===== config.mk =====
export PLATFORM = ihp-sg13g2
export DESIGN_NAME = moving_average_ctrl
export DESIGN_NICKNAME = d
export VERILOG_FILES = /design/src/rtl/moving_average_ctrl.sv
export SDC_FILE = /design/constraint.sdc
export NUM_CORES = 1
export LEC_CHECK = 0
export BUFFER_PORTS_ARGS = -buffer_cell sg13g2_buf_2
export CELL_PAD_IN_SITES_DETAIL_PLACEMENT = 1
export CELL_PAD_IN_SITES_GLOBAL_PLACEMENT = 1
export CORE_AREA = 22 22 115 118
export CTS_BUF_LIST = sg13g2_buf_16
export DETAILED_ROUTE_END_ITERATION = 8
export DIE_AREA = 0 0 137 140
export GPL_TIMING_DRIVEN = 0
export PLACE_DENSITY = 0.76
export SLEW_MARGIN = 20
export SYNTH_ARGS = -nofsm -noshare
export SYNTH_HDL_FRONTEND = slang
export SYNTH_SLANG_ARGS = --single-unit

===== constraint.sdc =====
create_clock -name clk -period 1.3 [get_ports clk]
set_input_delay 0.13 -clock clk [delete_from_list [all_inputs] [get_ports clk]]
set_output_delay 0.13 -clock clk [all_outputs]
set_load 0.01 [all_outputs]

===== src/rtl/moving_average_ctrl.sv =====
// moving_average_ctrl: flush, warm-up and decimation sequencer for a ce-gated 5-tap moving-average filter.
// Optional warm-up discard (FILL state) is enabled by defining MA_CTRL_WARMUP_EN.
module moving_average_ctrl #(
  parameter int DATA_WIDTH = 16,
  parameter int DECIM = 4,
  parameter int WARMUP = 6,
  parameter int FLUSH_LEN = 6
) (
  input  logic                         clk,
  input  logic                         aresetn,
  input  logic                         flush,
  input  logic signed [DATA_WIDTH-1:0] s_tdata,
  input  logic                         s_tvalid,
  output logic                         s_tready,
  output logic                         filt_ce,
  output logic signed [DATA_WIDTH-1:0] filt_din,
  input  logic signed [DATA_WIDTH-1:0] filt_dout,
  output logic signed [DATA_WIDTH-1:0] m_tdata,
  output logic                         m_tvalid,
  input  logic                         m_tready,
  output logic                         busy
);
`ifdef MA_CTRL_WARMUP_EN
  typedef enum logic [1:0] {FLUSH, FILL, RUN} state_t;
`else
  typedef enum logic [1:0] {FLUSH, RUN} state_t;
`endif
  state_t state, state_n;
  logic [7:0] flush_cnt, flush_cnt_n, dec_cnt, dec_cnt_n;
`ifdef MA_CTRL_WARMUP_EN
  logic [7:0] warm_cnt, warm_cnt_n;
`endif
  logic pend, pend_n, m_tvalid_n, in_flush, acc, cap, dec_wrap;
  logic signed [DATA_WIDTH-1:0] m_tdata_n;
  // Reset is synchronous, so gate with aresetn to keep the filter flushing before the first edge.
  assign in_flush = !aresetn || state == FLUSH;
  assign s_tready = !in_flush && !flush && !pend && (!m_tvalid || m_tready);
  assign acc = s_tvalid && s_tready;
  assign filt_ce = in_flush || acc;
  assign filt_din = in_flush ? '0 : s_tdata;
  assign busy = in_flush;
  assign cap = pend && !flush;
  assign dec_wrap = dec_cnt == 8'(DECIM - 1);
  always_comb begin
    state_n = state;
    flush_cnt_n = flush_cnt;
    dec_cnt_n = dec_cnt;
`ifdef MA_CTRL_WARMUP_EN
    warm_cnt_n = warm_cnt;
`endif
    pend_n = 1'b0;
    m_tvalid_n = cap || (m_tvalid && !m_tready);
    m_tdata_n = cap ? filt_dout : m_tdata;
    case (state)
      FLUSH: begin
        flush_cnt_n = flush_cnt + 8'd1;
        if (flush_cnt == 8'(FLUSH_LEN - 1)) begin
          flush_cnt_n = '0;
`ifdef MA_CTRL_WARMUP_EN
          state_n = (WARMUP > 0) ? FILL : RUN;
`else
          state_n = RUN;
`endif
        end
      end
`ifdef MA_CTRL_WARMUP_EN
      FILL: if (acc) begin
        warm_cnt_n = warm_cnt + 8'd1;
        if (warm_cnt == 8'(WARMUP - 1)) state_n = RUN;
      end
`endif
      RUN: if (acc) begin
        pend_n = dec_wrap;
        dec_cnt_n = dec_wrap ? '0 : dec_cnt + 8'd1;
      end
      default: state_n = FLUSH;
    endcase
    // A held output survives a flush; only the uncaptured result is dropped.
    if (flush) begin
      state_n = FLUSH;
      flush_cnt_n = '0;
      dec_cnt_n = '0;
`ifdef MA_CTRL_WARMUP_EN
      warm_cnt_n = '0;
`endif
      pend_n = 1'b0;
    end
  end
  always_ff @(posedge clk) begin
    if (!aresetn) begin
      state <= FLUSH;
      flush_cnt <= '0;
      dec_cnt <= '0;
`ifdef MA_CTRL_WARMUP_EN
      warm_cnt <= '0;
`endif
      pend <= 1'b0;
      m_tvalid <= 1'b0;
      m_tdata <= '0;
    end else begin
      state <= state_n;
      flush_cnt <= flush_cnt_n;
      dec_cnt <= dec_cnt_n;
`ifdef MA_CTRL_WARMUP_EN
      warm_cnt <= warm_cnt_n;
`endif
      pend <= pend_n;
      m_tvalid <= m_tvalid_n;
      m_tdata <= m_tdata_n;
    end
  end
endmodule


Word level (Yosys, flattened, before mapping) --
Index checks and enable logic that the tools add are counted. W data, S select, Z words.
Operators by class: add/subtract/negate cells 2, eq/ne operators 4, muxes and demuxes 5, bitwise gates (word level) 3, reduce and logical (&&, ||, !) cells 21
Operators by type and width (count):
- $add A8 B1 Y8 const B | 2
- $mux W16 | 1
- $mux W8 | 2
- $eq A8 B2 Y1 const B | 1
- $eq A8 B3 Y1 const B | 1
- $logic_and A1 B1 Y1 | 6
- $logic_not A1 Y1 | 6
- $logic_or A1 B1 Y1 | 4
- $pmux W2 S2 | 1
- $reduce_and A2 Y1 | 2
- $reduce_or A4 Y1 | 1
- $not A1 Y1 | 3
- $eq A2 B1 Y1 const B | 1
- $logic_not A2 Y1 | 1
- $mux W2 | 1
- $ne A2 B1 Y1 const B | 1
- $reduce_or A2 Y1 | 1
Word-level totals: register bits 36, bits of input ports 37, output and inout port bits 36, logic and storage cells 41

Longest topological paths before layout --
word-level depth 9, gate-level depth with buffers 7, depth with buffers taken out 4

Worst setup path after synthesis --
No wires, ideal clock.
path kind input to register, start input port aresetn, end register dec_cnt[1], setup time 0.127 ns, arrival 0.773 ns, data required time 1.173 ns, setup slack 0.399 ns, stages 7, buffers on the path 3, path through buf_8 and2_1 nand4_1 buf_4 buf_8 or4_1 o21ai_1
Between the ends: cells in the longest elaborated chain, start to end 8, elaborated cells on any way between the ends 10, classes of those cells 1 x bitwise; 9 x reduce/logical
RTL lines:
- start: declaration | RTL line 10 | input logic aresetn,
- $logic_not A1 Y1
- $logic_or A1 B1 Y1 | RTL line 36 | assign in_flush = !aresetn || state == FLUSH;
- $logic_not A1 Y1 | RTL line 37 | assign s_tready = !in_flush && !flush && !pend && (!m_tvalid || m_tready);
- $logic_and A1 B1 Y1 (3 in a row) | RTL line 37
- $logic_and A1 B1 Y1 | RTL line 38 | assign acc = s_tvalid && s_tready;
- $reduce_and A2 Y1 (no line)
- end signal: assignment | RTL line 103 | dec_cnt <= dec_cnt_n;
- end: declaration | RTL line 29 | logic [7:0] flush_cnt, flush_cnt_n, dec_cnt, dec_cnt_n;
Parallel ways exist; a longest one is shown, timed or not. A chain may end at the register's enable or synchronous reset.

Worst setup path after layout --
start register state[0], end output port filt_ce
Between the ends: cells in the longest elaborated chain, start to end 8
RTL lines:
- start: declaration | RTL line 28 | state_t state, state_n;
- start signal: assignment | RTL line 101 | state <= state_n;
- $logic_not A2 Y1 (*) | RTL line 36
- $logic_or A1 B1 Y1 (*) | RTL line 36
- $logic_not A1 Y1 | RTL line 37
- $logic_and A1 B1 Y1 (3 in a row) | RTL line 37
- $logic_and A1 B1 Y1 | RTL line 38
- $logic_or A1 B1 Y1 (*) | RTL line 39 | assign filt_ce = in_flush || acc;
- end: declaration | RTL line 15 | output logic filt_ce,
Every way passes the cells marked *; elsewhere a longest branch is shown, timed or not.

==> results_dict.tcl <==
set metrics [dict create \
    n_antenna_cell 0 \
    run_status "completed" \
    holdPathStages 2 \
    p_comb_share_pct 2.5 \
    wl_um 7600 \
    critPathBufInv 4 \
    grt.overflow.total 0 \
    clock_latency_ps 160 \
    fin_area_um2 4630 \
    dpl_cell_area_um2 4180 \
    clock_path_buffers 2 \
    yosysWarnings 1 \
    ys_seq_area_share_pct 53.0 \
    gp_congestion 0.572 \
    dp_hpwl_um 6050 \
    synth_cell_types 28 \
    cap_violations 0 \
    crit_cells 7 \
    die_h_um 140 \
    postSynthCellCount 179 \
    yosys_register_bits 35 \
    rsz0062_at_grt "no" \
    p_leak_nw 257 \
    cts_buffers 9 \
    p_int_mw 2.52 \
    metal2_usage_pct 15.9 \
    worstPathCellList "and2_1 > nand4_1 > buf_4 > buf_8 > buf_1 > nand2_1 > buf_2" \
    crit_slowest_cell "dfrbpq_1" \
    rr_worst_depth 7 \
    antenna_found_initial 0 \
    pwr-share-seq_pct 49.9 \
    power.switching_uw 423 \
    nets 339 \
    fillers 600 \
    ioPinCount 73 \
    crit_arrival_ps 1090 \
    syn-mean-instance-area_um2 18.1 \
    fp.dieW_um 137 \
    ir_drop_v 0.00520 \
    path_class "flip-flop to primary output" \
    synth-main-ff-cell "dfrbpq_1" \
    min_period_ps 1220 \
    crit_family "buffers and inverters" \
    layout_setup_ws_ps 83.9 \
    fmax_ghz 0.822 \
    powerDensity_nw_per_um2 635 \
    drcViolationCount 0 \
    slew_headroom_pct 89.8 \
    start_util_pct 37.0 \
    io_buffer_count 71 \
    hold_viol_final 0 \
    metal4_usage_pct 0 \
    startpoint_type "flip-flop" \
    grt_max_degree 9 \
    p_sw_share_pct 14.4 \
    grt_pass1_vias 1670 \
    grt_pass1_wl_um 11700 \
    slew_violations 0 \
    fin_skew_ps 2.92 \
    cp_max_fo 8 \
    num_tap_cells 0 \
    dp_slack_ps -73.4 \
    htreeDepth 3 \
    netlist_area_um2 3240 \
    clk_pin_slew_ps 20 \
    drv_fanout 0 \
    drtAntennaViolNets 0 \
    final-setup-viol-count 0 \
    max_slew.worst_pin.slew_ps 257 \
    holdCritPathClass "input pin to flip-flop" \
    fin_crit_sh_pct 93.5 \
    cp.required_ps 1170 \
    grt.busiest_layer "Metal2" \
    cts_sinks 35 \
    placementRows 25 \
    setup.worst_path.start "state[0]" \
    dr.pass1.iters 4 \
    cpPeakStageDelay_ps 200 \
    vias_per_cell 5.02 \
    r2r_start "state[0]" \
    metal3_usage_pct 7.72 \
    core_area_um2 8750 \
    end_kind "primary output" \
    hold_start "aresetn" \
    track_usage_pct 5.61 \
    wl_per_cell_um 24.9 \
    tritoncts "done" \
    drive_gt1_share_pct 28.9 \
    pwr-share-clk_pct 47.6 \
    drt_iter0_drc 69 \
    vias 1532 \
    cts-root-buf "buf_16" \
    synthToLayoutAreaGrowth_pct 43.0 \
    die-area_um2 19200 \
]
## per-stage QoR
stage / utilization (%) / hold WS (ps) / setup TNS [ps] / cells / power [mW]
after floorplan: - / 282 / 0 / 213 / 1.50
after global placement: 47.2 / 300 / 0 / 284 / 1.54
after detailed placement: 47.7 / 287 / -425 / 291 / 1.55
after CTS: 52.7 / 114 / 0 / 305 / 2.96
after global routing: 52.9 / 114 / 0 / 305 / 3.01
final: 52.9 / 122 / 0 / 305 / 2.94
## registers in the layout (all words and copies together) (netlist names)
register	cells
dec_cnt	8
flush_cnt	8
m_tdata	16
m_tvalid	1
pend	1
state	1
## power by group through the flow
stage	Sequential (mW)	Combinational (mW)	Clock, mW
4_1_cts	1.47	0.0725	1.42
3_5_place_dp	1.48	0.0713	0
3_3_place_gp	1.48	0.0669	0
2_1_floorplan	1.48	0.0280	0
6_report	1.47	0.0735	1.40
5_1_grt	1.47	0.0817	1.46
## cell usage after synthesis, drive strengths merged, types with 2 or more instances
cell     n  area, µm²
a21oi    6       54.4
and2    35        318
buf      9        109
dfrbpq  35       1710
inv      6       32.7
mux2    16        290
nand2    9       65.3
nand2b   4       36.3
nand3    4       36.3
nand3b   2       25.4
nand4    5       54.4
nor2    14        102
nor3     4       36.3
nor4     2       21.8
o21ai    8       72.6
or3      3       38.1
or4      6       87.1
xnor2    4       58.1
## per-layer routing
metal   part of all wire (%)  wire (µm)  up-vias
Metal1                     -          -      856
Metal2                    61       4620      670
Metal3                    39       2960        6
Metal4                  0.34         26        0
Metal5                     0          0        -
## worst paths after layout
| path | endpoint | slack (ps) |
|---|---|---|
| setup / recovery | filt_ce | 80 |
| hold / removal | m_tdata[2] | 120 |
| setup reg to reg | dec_cnt[1] | 150 |
| hold reg to reg | dec_cnt[7] | 320 |
## final cells by class
class / count / area (µm²) / share of cell area, %
Sequential cell: 35 / 1710 / 37.0
Multi-Input combinational cell: 128 / 1370 / 29.7
Timing Repair Buffer: 78 / 709 / 15.3
Clock buffer: 9 / 408 / 8.82
Tie cell: 35 / 254 / 5.49
Buffer: 9 / 111 / 2.39
Inverter: 6 / 32.7 / 0.705
Clock inverter: 5 / 27.2 / 0.588
## kinds of logic (layout without fill, tap and decap cells)
| family | Yosys count | in the layout | share of synthesized area (%) |
|---|---|---|---|
| AOI/OAI and AO/OA | 16 | 16 | 4.76 |
| xor gates and xnor gates | 5 | 5 | 2.24 |
| buffers and inverters | 15 | 107 | 4.37 |
| DFF | 35 | 35 | 53.0 |
| muxes | 16 | 16 | 8.97 |
| other | 1 | 35 | 0.224 |
| and+or+nand+nor | 91 | 91 | 26.5 |
## cells in the final DEF, fill, tap and decap left out, types with 2 or more instances in the layout
master,synthesis,final
or3_1,3,3
nand3_1,4,4
a21oi_1,6,6
nand3b_1,2,2
buf_2,2,74
nand2b_1,4,4
buf_8,2,2
mux2_1,16,16
inv_1,6,11
buf_4,1,3
nor4_1,2,2
tiehi,1,35
nand4_1,5,5
xnor2_1,4,4
buf_16,0,9
or4_1,6,6
nand2_1,9,9
buf_1,4,8
dfrbpq_1,35,35
nor2_1,14,14
o21ai_1,8,8
and2_1,35,35
nor3_1,4,4
## timing repair
action / CTS / global route
resized for setup: 2 / 3
endpoints found under the setup margin: 8 / 7
setup buffers: 0 / 0
hold buffers: 0 / 0
No activity file was read; power rests on OpenSTA's default activity.
